[src/rtl/pipe_stage_reg_pkg.sv]
// ============================================================================
// pipe_pkg : shared state encoding, EX/MEM control bit map, default widths
// Revision : 1.0
// ============================================================================
`default_nettype none

package pipe_pkg;

  typedef enum logic [1:0] {
    EMPTY = 2'b00,
    FULL  = 2'b01,
    SKID  = 2'b10
  } pipe_state_t;

  localparam int CTRL_REGWRITE = 0;
  localparam int CTRL_MEMREAD  = 1;
  localparam int CTRL_MEMWRITE = 2;
  localparam int CTRL_MEMTOREG = 3;
  localparam int CTRL_BRANCH   = 4;
  localparam int CTRL_ZERO     = 5;
  localparam int CTRL_RD_LSB   = 6;
  localparam int CTRL_RD_W     = 5;

  localparam int DATA_W_DEF = 96;
  localparam int CTRL_W_DEF = 12;

endpackage

`default_nettype wire

[src/rtl/pipe_stage_reg_if.sv]
// ============================================================================
// pipe_stage_reg_if : valid/ready handshake carrying payload and control
// Revision          : 1.0
// ============================================================================
`default_nettype none

interface pipe_stage_reg_if #(
  parameter int DATA_W = 96,
  parameter int CTRL_W = 12
);
  logic              valid;
  logic              ready;
  logic [DATA_W-1:0] data;
  logic [CTRL_W-1:0] ctrl;

  modport master (output valid, output data, output ctrl, input ready);
  modport slave  (input valid, input data, input ctrl, output ready);
endinterface

`default_nettype wire

[src/rtl/pipe_stage_reg_stats.sv]
// ============================================================================
// pipe_stage_stats : saturating stall / flush event counters
// Revision         : 1.0
// ============================================================================
`default_nettype none

module pipe_stage_stats (
  input  logic        clk,
  input  logic        rst_n,
  input  logic        out_valid,
  input  logic        out_ready,
  input  logic        flush,
  output logic [15:0] stall_cnt,
  output logic [15:0] flush_cnt
);

  logic [15:0] stall_cnt_q, stall_cnt_d;
  logic [15:0] flush_cnt_q, flush_cnt_d;

  always_comb begin
    stall_cnt_d = stall_cnt_q;
    flush_cnt_d = flush_cnt_q;
    if (out_valid && !out_ready && (stall_cnt_q != 16'hFFFF))
      stall_cnt_d = stall_cnt_q + 16'd1;
    // out_valid covers "any entry held": S is never occupied while M is empty
    if (flush && out_valid && (flush_cnt_q != 16'hFFFF))
      flush_cnt_d = flush_cnt_q + 16'd1;
  end

  always_ff @(posedge clk or negedge rst_n) begin
    if (!rst_n) begin
      stall_cnt_q <= 16'd0;
      flush_cnt_q <= 16'd0;
    end else begin
      stall_cnt_q <= stall_cnt_d;
      flush_cnt_q <= flush_cnt_d;
    end
  end

  assign stall_cnt = stall_cnt_q;
  assign flush_cnt = flush_cnt_q;

endmodule

`default_nettype wire

[src/rtl/pipe_stage_reg.sv]
// ============================================================================
// pipe_stage_reg : elastic pipeline stage register, optional 2-entry skid
// Optional stall/flush counters when PIPE_STAGE_STATS_EN is defined.
// Revision       : 1.0
// ============================================================================
`default_nettype none

module pipe_stage_reg
  import pipe_pkg::*;
#(
  parameter int DATA_W = DATA_W_DEF,
  parameter int CTRL_W = CTRL_W_DEF,
  parameter int SKID   = 1
) (
  input  logic             clk,
  input  logic             rst_n,
  input  logic             flush,
`ifdef PIPE_STAGE_STATS_EN
  output logic [15:0]      stall_cnt,
  output logic [15:0]      flush_cnt,
`endif
  pipe_stage_reg_if.slave  in_if,
  pipe_stage_reg_if.master out_if
);

  pipe_state_t       state_q, state_d;
  logic              out_valid_q, out_valid_d;
  logic [DATA_W-1:0] m_data_q, m_data_d;
  logic [CTRL_W-1:0] m_ctrl_q, m_ctrl_d;
  logic [DATA_W-1:0] s_data_q, s_data_d;
  logic [CTRL_W-1:0] s_ctrl_q, s_ctrl_d;

  logic in_ready;
  logic in_fire;
  logic out_fire;

  assign in_fire  = in_if.valid & in_ready;
  assign out_fire = out_valid_q & out_if.ready;

  always_comb begin
    state_d  = state_q;
    m_data_d = m_data_q;
    m_ctrl_d = m_ctrl_q;
    s_data_d = s_data_q;
    s_ctrl_d = s_ctrl_q;

    if (SKID != 0) begin
      case (state_q)
        EMPTY: begin
          if (in_fire) begin
            m_data_d = in_if.data;
            m_ctrl_d = in_if.ctrl;
            state_d  = FULL;
          end
        end
        FULL: begin
          if (in_fire && out_fire) begin
            m_data_d = in_if.data;
            m_ctrl_d = in_if.ctrl;
          end else if (in_fire) begin
            s_data_d = in_if.data;
            s_ctrl_d = in_if.ctrl;
            state_d  = pipe_pkg::SKID;
          end else if (out_fire) begin
            m_ctrl_d = '0;
            state_d  = EMPTY;
          end
        end
        pipe_pkg::SKID: begin
          if (out_fire) begin
            m_data_d = s_data_q;
            m_ctrl_d = s_ctrl_q;
            s_ctrl_d = '0;
            state_d  = FULL;
          end
        end
        default: begin
          m_ctrl_d = '0;
          s_ctrl_d = '0;
          state_d  = EMPTY;
        end
      endcase
    end else begin
      if (in_fire) begin
        m_data_d = in_if.data;
        m_ctrl_d = in_if.ctrl;
        state_d  = FULL;
      end else if (out_fire) begin
        m_ctrl_d = '0;
        state_d  = EMPTY;
      end
    end

    // Flush wins: a coinciding in_fire is dropped, payload stays for debug
    if (flush) begin
      state_d  = EMPTY;
      m_data_d = m_data_q;
      s_data_d = s_data_q;
      m_ctrl_d = '0;
      s_ctrl_d = '0;
    end
  end

  assign out_valid_d = (state_d != EMPTY);

  always_ff @(posedge clk or negedge rst_n) begin
    if (!rst_n) begin
      state_q     <= EMPTY;
      out_valid_q <= 1'b0;
      m_data_q    <= '0;
      m_ctrl_q    <= '0;
      s_data_q    <= '0;
      s_ctrl_q    <= '0;
    end else begin
      state_q     <= state_d;
      out_valid_q <= out_valid_d;
      m_data_q    <= m_data_d;
      m_ctrl_q    <= m_ctrl_d;
      s_data_q    <= s_data_d;
      s_ctrl_q    <= s_ctrl_d;
    end
  end

  generate
    if (SKID != 0) begin : g_skid_ready
      logic in_ready_q, in_ready_d;

      assign in_ready_d = (state_d != pipe_pkg::SKID);

      always_ff @(posedge clk or negedge rst_n) begin
        if (!rst_n) in_ready_q <= 1'b1;
        else        in_ready_q <= in_ready_d;
      end

      assign in_ready = in_ready_q;
    end else begin : g_comb_ready
      assign in_ready = out_if.ready | ~out_valid_q;
    end
  endgenerate

  assign in_if.ready  = in_ready;
  assign out_if.valid = out_valid_q;
  assign out_if.data  = m_data_q;
  assign out_if.ctrl  = m_ctrl_q;

`ifdef PIPE_STAGE_STATS_EN
  pipe_stage_stats u_stats (
    .clk       (clk),
    .rst_n     (rst_n),
    .out_valid (out_valid_q),
    .out_ready (out_if.ready),
    .flush     (flush),
    .stall_cnt (stall_cnt),
    .flush_cnt (flush_cnt)
  );
`endif

endmodule

`default_nettype wire

[src/flat_wrapper.sv]
// flat-port wrapper written by rule: the top's interface ports become plain ports
module pipe_stage_reg_flat import pipe_pkg::*;
#(
  parameter int DATA_W = DATA_W_DEF,
  parameter int CTRL_W = CTRL_W_DEF,
  parameter int SKID   = 1
)
  (clk, rst_n, flush, in_if_valid, in_if_data, in_if_ctrl, in_if_ready, out_if_valid, out_if_data, out_if_ctrl, out_if_ready);
  pipe_stage_reg_if #(.DATA_W(DATA_W), .CTRL_W(CTRL_W)) in_if_i ();
  pipe_stage_reg_if #(.DATA_W(DATA_W), .CTRL_W(CTRL_W)) out_if_i ();
  input  logic clk;
  input  logic rst_n;
  input  logic flush;
  input wire logic [$bits(in_if_i.valid)-1:0] in_if_valid;
  input wire logic [$bits(in_if_i.data)-1:0] in_if_data;
  input wire logic [$bits(in_if_i.ctrl)-1:0] in_if_ctrl;
  output wire logic [$bits(in_if_i.ready)-1:0] in_if_ready;
  output wire logic [$bits(out_if_i.valid)-1:0] out_if_valid;
  output wire logic [$bits(out_if_i.data)-1:0] out_if_data;
  output wire logic [$bits(out_if_i.ctrl)-1:0] out_if_ctrl;
  input wire logic [$bits(out_if_i.ready)-1:0] out_if_ready;
  assign in_if_i.valid = in_if_valid;
  assign in_if_i.data = in_if_data;
  assign in_if_i.ctrl = in_if_ctrl;
  assign in_if_ready = in_if_i.ready;
  assign out_if_valid = out_if_i.valid;
  assign out_if_data = out_if_i.data;
  assign out_if_ctrl = out_if_i.ctrl;
  assign out_if_i.ready = out_if_ready;
  pipe_stage_reg #(.DATA_W(DATA_W), .CTRL_W(CTRL_W), .SKID(SKID)) u_core (.clk(clk), .rst_n(rst_n), .flush(flush), .in_if(in_if_i), .out_if(out_if_i));
endmodule
[config.mk]
export PLATFORM = asap7
export DESIGN_NAME = pipe_stage_reg_flat
export DESIGN_NICKNAME = d
export VERILOG_FILES = /design/src/rtl/pipe_stage_reg_pkg.sv /design/src/rtl/pipe_stage_reg_if.sv /design/src/rtl/pipe_stage_reg_stats.sv /design/src/rtl/pipe_stage_reg.sv /design/src/flat_wrapper.sv
export SDC_FILE = /design/constraint.sdc
export NUM_CORES = 1
export LEC_CHECK = 0
export BUFFER_PORTS_ARGS = -buffer_cell BUFx2_ASAP7_75t_R
export CAP_MARGIN = 15
export CORE_MARGIN = 0.75
export CORE_UTILIZATION = 55
export CORNER = TC
export CTS_BUF_LIST = BUFx2_ASAP7_75t_R BUFx4_ASAP7_75t_R BUFx8_ASAP7_75t_R
export CTS_CLUSTER_SIZE = 20
export DETAILED_ROUTE_END_ITERATION = 12
export GPL_TIMING_DRIVEN = 0
export PLACE_DENSITY = 0.82
export REMOVE_ABC_BUFFERS = 1
export SLEW_MARGIN = 20
export SYNTH_ARGS = -nofsm -noshare
export SYNTH_HDL_FRONTEND = slang
export SYNTH_SLANG_ARGS = --single-unit
[constraint.sdc]
# times in ps, capacitances in fF
create_clock -name clk -period 360 [get_ports clk]
set_input_delay 18 -clock clk [delete_from_list [all_inputs] [get_ports clk]]
set_output_delay 18 -clock clk [all_outputs]
set_load 1 [all_outputs]
==> results of run 1 <==
stage by stage:
stage | cells | TNS (ps) | util (%) | hold slack, ps | power, uW
after floorplan | 1321 | -96927 | - | -8.67 | 1780
after global placement | 1671 | -179951 | 62.2 | 43.2 | 2030
after detailed placement | 1733 | -21082 | 66.2 | 24.4 | 2100
after CTS | 2157 | -3.95 | 77.7 | -39.4 | 2740
after global routing | 2242 | -1538 | 79.7 | 1.55 | 2880
final | 2242 | -1765 | 79.7 | 4.95 | 2800
metal layers:
metal	wire length, um	share of wire (%)	vias to the layer above	track usage, %
M7	0	0	-	0
M6	3	0.059	0	0
M5	217	4.3	2	3.67
M4	833	16	298	3.58
M3	2700	53	2027	34.8
M2	1310	26	8493	33.5
M1	-	-	5689	-
cell families (layout without fill, tap and decap cells):
kind of cell	after synthesis	in the layout	synth area share, %
buf+inv	338	1016	11.4
compound gates	437	437	26.7
xor+xnor	1	1	0.0962
simple gates	220	220	11.7
flops	220	220	50.0
other cells	1	220	0.0262
final cells by class:
| cell class | count | area, sq um |
|---|---|---|
| flip-flops and latches | 220 | 83.4 |
| tie cells | 220 | 9.62 |
| inverters | 223 | 9.89 |
| repair buffers | 747 | 62.0 |
| clock inverters | 3 | 0.175 |
| well taps | 128 | 3.73 |
| clock buffers | 43 | 6.39 |
| fillers | 1088 | 61.0 |
| multi-input cells | 658 | 64.3 |
state kept, by name, summed over array words and instances (netlist names):
name	flops
u_core.state_q	2
u_core.s_ctrl_q	12
u_core.in_if.ready	1
u_core.out_if.data	96
u_core.out_if.valid	1
u_core.s_data_q	96
u_core.out_if.ctrl	12
what timing repair did:
item	CTS	global route
gates resized for setup	3	6
pin swaps	5	5
hold endpoints to repair	383	94
hold buffers	360	90
setup endpoints to repair	216	157
setup buffers	20	2
where the power goes:
group	internal (uW)	total, uW	leakage (uW)	switching, uW
clock	330	588	0.00853	258
combinational	581	1120	0.143	539
sequential	1010	1100	0.0365	87.9
total	1920	2800	0.188	885
cell usage after synthesis:
master	number
XOR2x2_ASAP7_75t_R	1
AO21x1_ASAP7_75t_R	246
INVx1_ASAP7_75t_R	219
BUFx2_ASAP7_75t_R	88
OR5x1_ASAP7_75t_R	1
AO32x1_ASAP7_75t_R	12
OAI22x1_ASAP7_75t_R	13
NAND2x2_ASAP7_75t_R	1
OA21x2_ASAP7_75t_R	4
AOI221x1_ASAP7_75t_R	11
AND4x1_ASAP7_75t_R	2
DFFASRHQNx1_ASAP7_75t_R	220
INVx3_ASAP7_75t_R	1
AOI22x1_ASAP7_75t_R	1
BUFx12f_ASAP7_75t_R	1
AND3x1_ASAP7_75t_R	202
BUFx6f_ASAP7_75t_R	5
AND5x1_ASAP7_75t_R	1
TIEHIx1_ASAP7_75t_R	1
INVx2_ASAP7_75t_R	3
AO21x2_ASAP7_75t_R	40
AOI21x1_ASAP7_75t_R	4
AO221x1_ASAP7_75t_R	1
NOR3x1_ASAP7_75t_R	1
NAND2x1_ASAP7_75t_R	1
OA211x2_ASAP7_75t_R	102
OAI21x1_ASAP7_75t_R	3
OR4x1_ASAP7_75t_R	2
OR3x1_ASAP7_75t_R	4
BUFx3_ASAP7_75t_R	21
AND2x2_ASAP7_75t_R	5
worst max path at each step:
| stage | from | end | slack, ps | depth (start not counted) |
|---|---|---|---|---|
| after floorplan | u_core.state_q[0]$_DFF_PN0_ | u_core.out_if.data[55]$_DFFE_PN0P_ | -526 | 4 |
| after global placement | u_core.state_q[0]$_DFF_PN0_ | u_core.out_if.data[93]$_DFFE_PN0P_ | -959 | 4 |
| after detailed placement | u_core.state_q[1]$_DFF_PN0_ | u_core.out_if.data[49]$_DFFE_PN0P_ | -152 | 10 |
| after CTS | u_core.state_q[0]$_DFF_PN0_ | u_core.out_if.data[14]$_DFFE_PN0P_ | -1 | 11 |
| after global routing | u_core.state_q[0]$_DFF_PN0_ | u_core.out_if.data[47]$_DFFE_PN0P_ | -23 | 10 |
| final | u_core.state_q[0]$_DFF_PN0_ | u_core.out_if.data[49]$_DFFE_PN0P_ | -25 | 10 |
tightest hold or removal path: cells and delay by family:
family | cells | cell delay [ps]
AND/OR/NAND/NOR | 1 | 14
AO/OA/AOI/OAI | 1 | 17
buffers and inverters | 4 | 67
==> impl_metrics.yaml, run 1 <==
floorplan:
  die_w_um: 18.9
  placeableCoreArea_sq_um: 300
  die_area_sq_um: 358
  initial_core_util_pct: 55.5
  core.rowCount: 64
  die_h_um: 18.9
  io-pin-count: 223
yosys:
  synth.top_cells.by_area: "DFFASRHQNx1_ASAP7_75t_R, AO21x1_ASAP7_75t_R, AND3x1_ASAP7_75t_R"
  synth.avg_cell_area_sq_um: 0.137
  netlist_area_sq_um: 167
  yosys.area.top_type_share_pct: 50.0
  seq_area_frac_synth_pct: 50.0
  yosysWarningCount: 1
  syn-instance-count: 1217
  post_synth_num_cell_types: 31
  synth.ff_latch_count: 220
  synth_largest_area_cell: "DFFASRHQNx1_ASAP7_75t_R"
power:
  power.static_leakage_uw: 0.188
  p_per_area_mw_per_mm2: 11700
  worst_vdd_rail_ir_drop_v: 0.00438
cells_and_area:
  final_cell_mix: "BUFx2_ASAP7_75t_R, AO21x1_ASAP7_75t_R, DFFASRHQNx1_ASAP7_75t_R, TIEHIx1_ASAP7_75t_R, INVx1_ASAP7_75t_R"
  antenna_cells: 0
  layout.nets: 2210
  commonest_non_fill_non_tap_cell_in_the_layout: "BUFx2_ASAP7_75t_R"
  area_growth_syn_to_layout_pct: 43.6
  final_design_area_no_fill_sq_um: 239
  ratio_of_cells_with_drive_above_1_in_the_final_layout_pct: 45.1
detailed_routing:
  number_of_vias_after_detailed_routing: 16509
  drc: 0
  wirelength_um: 5060
  post_drt_wl_per_cell_um: 2.26
  first_pass_iters: 4
  detail_route.iter0.violations: 447
  route.detailed.vias_per_inst: 7.36
  final_antenna_net_count: 0
worst_setup_path:
  critical_path.top_delay_family: "buffers and inverters"
  crit_fanout: 47
  path_cells: "BUFx6f > BUFx6f > INVx5 > OA21x2 > BUFx10 > BUFx12f > OAI21x1 > BUFx6f > BUFx12f > AO21x1"
  critical_path.endpoint_type: "register"
  r2r-start: "u_core.state_q[0]$_DFF_PN0_"
  critical_path.startpoint_type: "register"
  reg2reg_setup_slack_ps: -25
  max_stage_delay_ps: 64
  cp.buffers_inverters: 7
  critPathMostFrequentCell: "BUFx6f_ASAP7_75t_R"
  timing.critical_path.required_ps: 436
  worst_path_max_delay_cell: "DFFASRHQNx1_ASAP7_75t_R"
  timing.reg2reg.worst_path_depth: 10
  worst_ep_arrival_time_ps: 461
  criticalPathCategory: "reg -> reg"
  worst_r2r_endpoint: "u_core.out_if.data[49]$_DFFE_PN0P_"
clocking:
  h-tree-depth: 1
  clock_tree.root_cell: "BUFx4_ASAP7_75t_R"
  cts_made_buffers: 27
  cts_tree: "done"
  cts.sinks: 220
  clock_path_buffers: 3
  insertion_delay_ps: 100
  clkSlewWorstSetupHoldPaths_ps: 16
sta:
  timing.final.crit_share_pct: 107
  max_slew.worst_pin.slew_ps: 171
  final-hold-violation-count: 0
  setup_viol_count_final: 101
  setup_ws_ps: -25.0
  maxSlewViolCount: 0
  skew_ps: 9.89
  slew_headroom_pct: 46.5
  fmaxAchievable_ghz: 2.60
  finalCriticalPeriod_ps: 385
place:
  place.gp.congestion: 0.557
  dpl_worst_slack_ps: -152
  dpl.hpwl_um: 2770
  instance_area_at_placement_sq_um: 199
  portBuffers: 222
hold_path:
  launch_point_of_the_worst_hold_path: "in_if_data[73]"
  hold_path_end: "u_core.s_data_q[73]$_DFFE_PN0P_"
  worstHoldPathCells: 6
  timing.hold.worst.class: "in -> reg"
global_route:
  grt_util_all_layers_pct: 15.6
  grt_start_max_net_pins: 77
  grt_first_pass_wirelength_um: 7400
  grt_overflow: 0
  via_count_of_the_first_global_routing_pass: 14939
run_status:
  violations: "setup timing"
  run_status: "complete, but fails checks"
flow_run:
  maxCapViolations: 0
(Power assumes the default switching activity.)
==> run 2: changes to the inputs <==
--- a/config.mk
+++ b/config.mk
@@ -10,7 +10,6 @@
 export CORE_MARGIN = 0.75
 export CORE_UTILIZATION = 55
 export CORNER = TC
-export CTS_BUF_LIST = BUFx2_ASAP7_75t_R BUFx4_ASAP7_75t_R BUFx8_ASAP7_75t_R
 export CTS_CLUSTER_SIZE = 20
 export DETAILED_ROUTE_END_ITERATION = 12
 export GPL_TIMING_DRIVEN = 0
==> run 2 against run 1 <==
Against the previous run:
- the flow still finishes with violations (setup timing)
- critical path type unchanged
- critical endpoint is now u_core.out_if.data[16]$_DFFE_PN0P_
- critical path depth did not move
- worst hold slack got worse by 0.080 ps
- clock skew rose by 0.66 ps
- clock-buffer cell count rose by 3
- cell count barely moved
==> impl_metrics.yaml, run 2 (same netlist as run 1, synthesis figures left out) <==
detailed_routing:
  number_of_vias_after_detailed_routing: 16607
  dr_wl_m4_um: 848
  route.detailed.vias_per_inst: 7.41
  final_antenna_net_count: 0
  drc: 0
  detail_route.iter0.violations: 482
  wirelength_um: 5200
  post_drt_wl_per_cell_um: 2.32
  first_pass_iters: 4
  wl_m2_um: 1360
  routed-wl-m3_um: 2770
cells_and_area:
  final_instance_count_without_filler_cells: 2240
  layout.nets: 2208
  num-fill-cells: 1108
  antenna_cells: 0
  final_design_area_no_fill_sq_um: 240
  final_cell_mix: "BUFx2_ASAP7_75t_R, AO21x1_ASAP7_75t_R, DFFASRHQNx1_ASAP7_75t_R, TIEHIx1_ASAP7_75t_R, INVx1_ASAP7_75t_R"
  ratio_of_cells_with_drive_above_1_in_the_final_layout_pct: 45.0
  commonest_non_fill_non_tap_cell_in_the_layout: "BUFx2_ASAP7_75t_R"
  area_growth_syn_to_layout_pct: 43.9
place:
  dpl.hpwl_um: 2770
  instance_area_at_placement_sq_um: 199
  place.detailed.instances: 1733
  portBuffers: 222
  place.gp.congestion: 0.557
hold_path:
  launch_point_of_the_worst_hold_path: "in_if_data[76]"
  hold_path_end: "u_core.s_data_q[76]$_DFFE_PN0P_"
  worstHoldPathCells: 6
  timing.hold.worst.class: "in -> reg"
flow_run:
  maxCapViolations: 0
clocking:
  clock_tree.root_cell: "BUFx4_ASAP7_75t_R"
  insertion_delay_ps: 101
  clock_path_buffers: 3
  cts_tree: "done"
  cts.sinks: 220
  cts_made_buffers: 27
  clkSlewWorstSetupHoldPaths_ps: 16
  h-tree-depth: 1
floorplan:
  initial_core_util_pct: 55.5
  placeableCoreArea_sq_um: 300
  die_h_um: 18.9
  core.rowCount: 64
  die_w_um: 18.9
  die_area_sq_um: 358
  io-pin-count: 223
global_route:
  grt_util_all_layers_pct: 15.7
  grt_start_max_net_pins: 77
  grt_overflow: 0
  via_count_of_the_first_global_routing_pass: 14965
  grt_first_pass_wirelength_um: 7450
sta:
  setup_ws_ps: -23.0
  maxSlewViolCount: 0
  setup_viol_count_final: 97
  hold_slack_ps: 4.87
  finalCriticalPeriod_ps: 383
  skew_ps: 10.5
  timing.final.crit_share_pct: 106
  grt_setup_unrepaired: "yes"
  finalSetupTns_ps: -1512
  final-hold-violation-count: 0
  fmaxAchievable_ghz: 2.61
  max_slew.worst_pin.slew_ps: 178
  slew_headroom_pct: 44.4
worst_setup_path:
  timing.reg2reg.worst_path_depth: 10
  max_stage_delay_ps: 64
  worst_ep_arrival_time_ps: 459
  worst_path_max_delay_cell: "DFFASRHQNx1_ASAP7_75t_R"
  reg2reg_setup_slack_ps: -23
  path_cells: "BUFx6f > BUFx6f > INVx4 > OA21x2 > BUFx10 > BUFx12f > OAI21x1 > BUFx6f > BUFx3 > AO21x1"
  critical_path.startpoint_type: "register"
  criticalPathCategory: "reg -> reg"
  timing.critical_path.required_ps: 436
  worst_r2r_endpoint: "u_core.out_if.data[16]$_DFFE_PN0P_"
  critical_path.endpoint_type: "register"
  r2r-start: "u_core.state_q[0]$_DFF_PN0_"
  crit_fanout: 47
  critPathMostFrequentCell: "BUFx6f_ASAP7_75t_R"
power:
  worst_vdd_rail_ir_drop_v: 0.00440
  report.power.total_uw: 2850
  power.static_leakage_uw: 0.189
  p_per_area_mw_per_mm2: 11900
run_status:
  run_status: "complete, but fails checks"
  violations: "setup timing"
[run 2: cell count changes in the layout (fill, tap and decap cells not counted), sizes merged]
cell and delta:
BUF +1, INV -3
[run 2: repair_timing]
item,4_1_cts,5_1_grt
resized for setup,3,5
hold endpoints to repair,383,90
pin swaps,5,5
setup endpoints to repair,216,163
setup buffers,20,2
hold buffers,360,86
[run 2: power by group]
group | switching [uW] | total (uW) | internal, uW
Sequential | 89.8 | 1100 | 1010
Combinational | 543 | 1120 | 581
Clock | 262 | 624 | 362
[run 2: worst max-delay path, delay by kind of cell, from the launching register on]
kind,cells,cell delay (ps)
flops,1,64
compound gates,3,97
buf+inv,7,166
[run 2: worst max path at each step]
stage / slack (ps) / end / depth (start not counted) / startpoint
finish: -23 / u_core.out_if.data[16]$_DFFE_PN0P_ / 10 / u_core.state_q[0]$_DFF_PN0_
global route: -21 / u_core.out_if.data[12]$_DFFE_PN0P_ / 10 / u_core.state_q[0]$_DFF_PN0_
CTS: -1 / u_core.out_if.data[14]$_DFFE_PN0P_ / 11 / u_core.state_q[0]$_DFF_PN0_
detailed placement: -152 / u_core.out_if.data[49]$_DFFE_PN0P_ / 10 / u_core.state_q[1]$_DFF_PN0_
global placement: -959 / u_core.out_if.data[93]$_DFFE_PN0P_ / 4 / u_core.state_q[0]$_DFF_PN0_
floorplan: -526 / u_core.out_if.data[55]$_DFFE_PN0P_ / 4 / u_core.state_q[0]$_DFF_PN0_
[run 2: through the flow]
step	util [%]	setup WS (ps)
2_1_floorplan	-	-526
3_3_place_gp	62.2	-959
3_5_place_dp	66.2	-152
4_1_cts	77.8	-1.29
5_1_grt	79.8	-21.2
6_report	79.8	-23.0
[run 2: final cells by class]
class                      count  area, sq um  area share (%)
timing repair buffer         745         61.9            25.8
sequential                   220         83.4            34.8
clock buffer                  46         7.00            2.92
tie                          220         9.62            4.01
multi-input combinational    658         64.3            26.8
inverter                     223         9.87            4.12
tap                          128         3.73            1.56
[run 2: routing by layer]
metal | GRT usage [%] | vias up | share of wire (%)
M3 | 34.5 | 2056 | 53
M2 | 34.6 | 8581 | 26
M7 | 0 | - | 0
M5 | 3.92 | 0 | 4.3
M4 | 3.39 | 285 | 16
M6 | 0 | 0 | 0
M1 | - | 5685 | -
==> run 3: changes to the inputs <==
--- a/config.mk
+++ b/config.mk
@@ -8,12 +8,12 @@
 export BUFFER_PORTS_ARGS = -buffer_cell BUFx2_ASAP7_75t_R
 export CAP_MARGIN = 15
 export CORE_MARGIN = 0.75
-export CORE_UTILIZATION = 55
+export CORE_UTILIZATION = 34
 export CORNER = TC
 export CTS_CLUSTER_SIZE = 20
 export DETAILED_ROUTE_END_ITERATION = 12
 export GPL_TIMING_DRIVEN = 0
-export PLACE_DENSITY = 0.82
+export PLACE_DENSITY = 0.57
 export REMOVE_ABC_BUFFERS = 1
 export SLEW_MARGIN = 20
 export SYNTH_ARGS = -nofsm -noshare
==> run 3 against run 2 <==
Against the previous run:
- the run now ends clean
- sequential share of layout area is 1.5 points higher
- via count is 11% lower
- register-to-register slack better by 29 ps
- non-clock buffer count is 126 lower
- combinational power is 4% lower
- sequential power hardly changed
- die area is 56% higher
- total power is 4.6% lower
- cell count is 5.1% lower
- utilization is 32 points lower
- sequential cell count stayed put
- routed wire length is 10% lower
- critical path type unchanged
- critical endpoint is now u_core.out_if.data[66]$_DFFE_PN0P_
==> impl_metrics.yaml, run 3 (same netlist as run 1, synthesis figures left out) <==
detailed_routing:
  number_of_vias_after_detailed_routing: 14787
  first_pass_iters: 4
  dr_wl_m4_um: 470
  detail_route.iter0.violations: 318
  wirelength_um: 4660
  final_antenna_net_count: 0
  wl_m2_um: 1740
  routed-wl-m3_um: 2310
  route.detailed.vias_per_inst: 6.96
  drc: 0
  post_drt_wl_per_cell_um: 2.19
worst_setup_path:
  criticalPathCategory: "reg -> reg"
  worst-path-stages: 10
  crit_fanout: 16
  path_cells: "BUFx6f > INVx8 > OR4x2 > BUFx6f > BUFx6f > OAI21x1 > BUFx6f > BUFx6f > BUFx6f > AO21x2"
  critical_path.startpoint_type: "register"
  timing.critical_path.required_ps: 420
  critical_path.top_delay_family: "buffers and inverters"
  critical_path.endpoint_type: "register"
  critPathMostFrequentCell: "BUFx6f_ASAP7_75t_R"
  worst_path_max_delay_cell: "DFFASRHQNx1_ASAP7_75t_R"
  max_stage_delay_ps: 67
  cp.buffers_inverters: 7
  worst_ep_arrival_time_ps: 414
  timing.reg2reg.worst_path_depth: 10
flow_run:
  maxCapViolations: 0
sta:
  slew_headroom_pct: 47.5
  grt_setup_unrepaired: "no"
  setup_ws_ps: 5.99
  maxSlewViolCount: 0
  setup_viol_count_final: 0
  final-hold-violation-count: 0
  hold_slack_ps: 3.69
  max_slew.worst_pin.slew_ps: 168
  skew_ps: 7.03
  finalCriticalPeriod_ps: 354
  fmaxAchievable_ghz: 2.82
  timing.final.crit_share_pct: 98.3
cells_and_area:
  final_design_area_no_fill_sq_um: 230
  final_instance_count_without_filler_cells: 2125
  area_growth_syn_to_layout_pct: 38.1
  commonest_non_fill_non_tap_cell_in_the_layout: "BUFx2_ASAP7_75t_R"
  num-fill-cells: 2502
  ratio_of_cells_with_drive_above_1_in_the_final_layout_pct: 40.9
  antenna_cells: 0
  final_cell_mix: "BUFx2_ASAP7_75t_R, AO21x1_ASAP7_75t_R, DFFASRHQNx1_ASAP7_75t_R, TIEHIx1_ASAP7_75t_R, INVx1_ASAP7_75t_R"
  layout.nets: 2071
clocking:
  clock_tree.root_cell: "BUFx8_ASAP7_75t_R"
  cts.sinks: 220
  cts_made_buffers: 15
  h-tree-depth: 1
  cts_tree: "done"
  insertion_delay_ps: 82
  clkSlewWorstSetupHoldPaths_ps: 16
  clock_path_buffers: 3
floorplan:
  die_h_um: 23.6
  initial_core_util_pct: 34.5
  core.rowCount: 81
  die_w_um: 23.6
  die_area_sq_um: 559
  io-pin-count: 223
  placeableCoreArea_sq_um: 483
global_route:
  grt_util_all_layers_pct: 9.89
  grt_first_pass_wirelength_um: 7260
  grt_start_max_net_pins: 75
  grt_overflow: 0
  via_count_of_the_first_global_routing_pass: 14043
run_status:
  run_status: "complete, no violations"
hold_path:
  timing.hold.worst.class: "in -> reg"
  worstHoldPathCells: 5
place:
  instance_area_at_placement_sq_um: 200
  dpl.hpwl_um: 3080
  portBuffers: 222
  place.gp.congestion: 0.518
  dpl_worst_slack_ps: -183
  place.detailed.instances: 1771
power:
  report.power.total_uw: 2710
  p_per_area_mw_per_mm2: 11800
  power.static_leakage_uw: 0.179
  worst_vdd_rail_ir_drop_v: 0.00784
run 3: timing repair:
item,CTS,global route
hold buffers,314,4
endpoints found under the hold margin,383,4
cloned,1,0
setup endpoints to repair,202,65
gates resized for setup,7,6
pin swaps,2,2
setup buffers,12,4
run 3: metrics by stage:
step | util (%) | TNS, ps
2_1_floorplan | - | -96927
3_3_place_gp | 38.9 | -203471
3_5_place_dp | 41.5 | -17462
4_1_cts | 47.5 | 0
5_1_grt | 47.7 | 0
6_report | 47.7 | 0
run 3: metal layers:
metal	share of wire, %	track usage (%)
M4	10	2.06
M5	2.9	1.79
M7	0	0
M3	50	21.2
M2	37	23.1
M6	0	0
run 3: worst paths after layout:
kind,slack (ps),from,end
worst min-delay path,4,in_if_data[4],u_core.s_data_q[4]$_DFFE_PN0P_
max in group asynchronous,163,rst_n,u_core.out_if.data[29]$_DFFE_PN0P_
worst min register to register,57,u_core.out_if.ctrl[6]$_DFFE_PN0P_,u_core.out_if.ctrl[6]$_DFFE_PN0P_
worst max-delay path,6,u_core.state_q[1]$_DFF_PN0_,u_core.out_if.data[66]$_DFFE_PN0P_
min in group asynchronous,11,rst_n,u_core.s_ctrl_q[5]$_DFFE_PN0P_
worst max register to register,6,u_core.state_q[1]$_DFF_PN0_,u_core.out_if.data[66]$_DFFE_PN0P_
run 3: layout make-up:
type / instances / area, sq um / area share (%)
tie: 220 / 9.62 / 4.18
clock buffer: 19 / 4.87 / 2.12
sequential: 220 / 83.4 / 36.2
timing repair buffer: 619 / 53.0 / 23.0
inverter: 223 / 9.91 / 4.31
tap: 162 / 4.72 / 2.05
clock inverter: 3 / 0.248 / 0.108
timing repair inverter: 1 / 0.0875 / 0.0380
multi-input combinational: 658 / 64.3 / 27.9
run 3: report_power, final:
| part | internal, uW | switching [uW] |
|---|---|---|
| Combinational | 568 | 509 |
| Sequential | 1010 | 79.8 |
| Clock | 285 | 265 |
run 3: worst min-delay path, delay by kind of cell:
kind                   cells  cell delay, ps
buffers and inverters      3              50
AOI/OAI and AO/OA          1              17
and+or+nand+nor            1              14
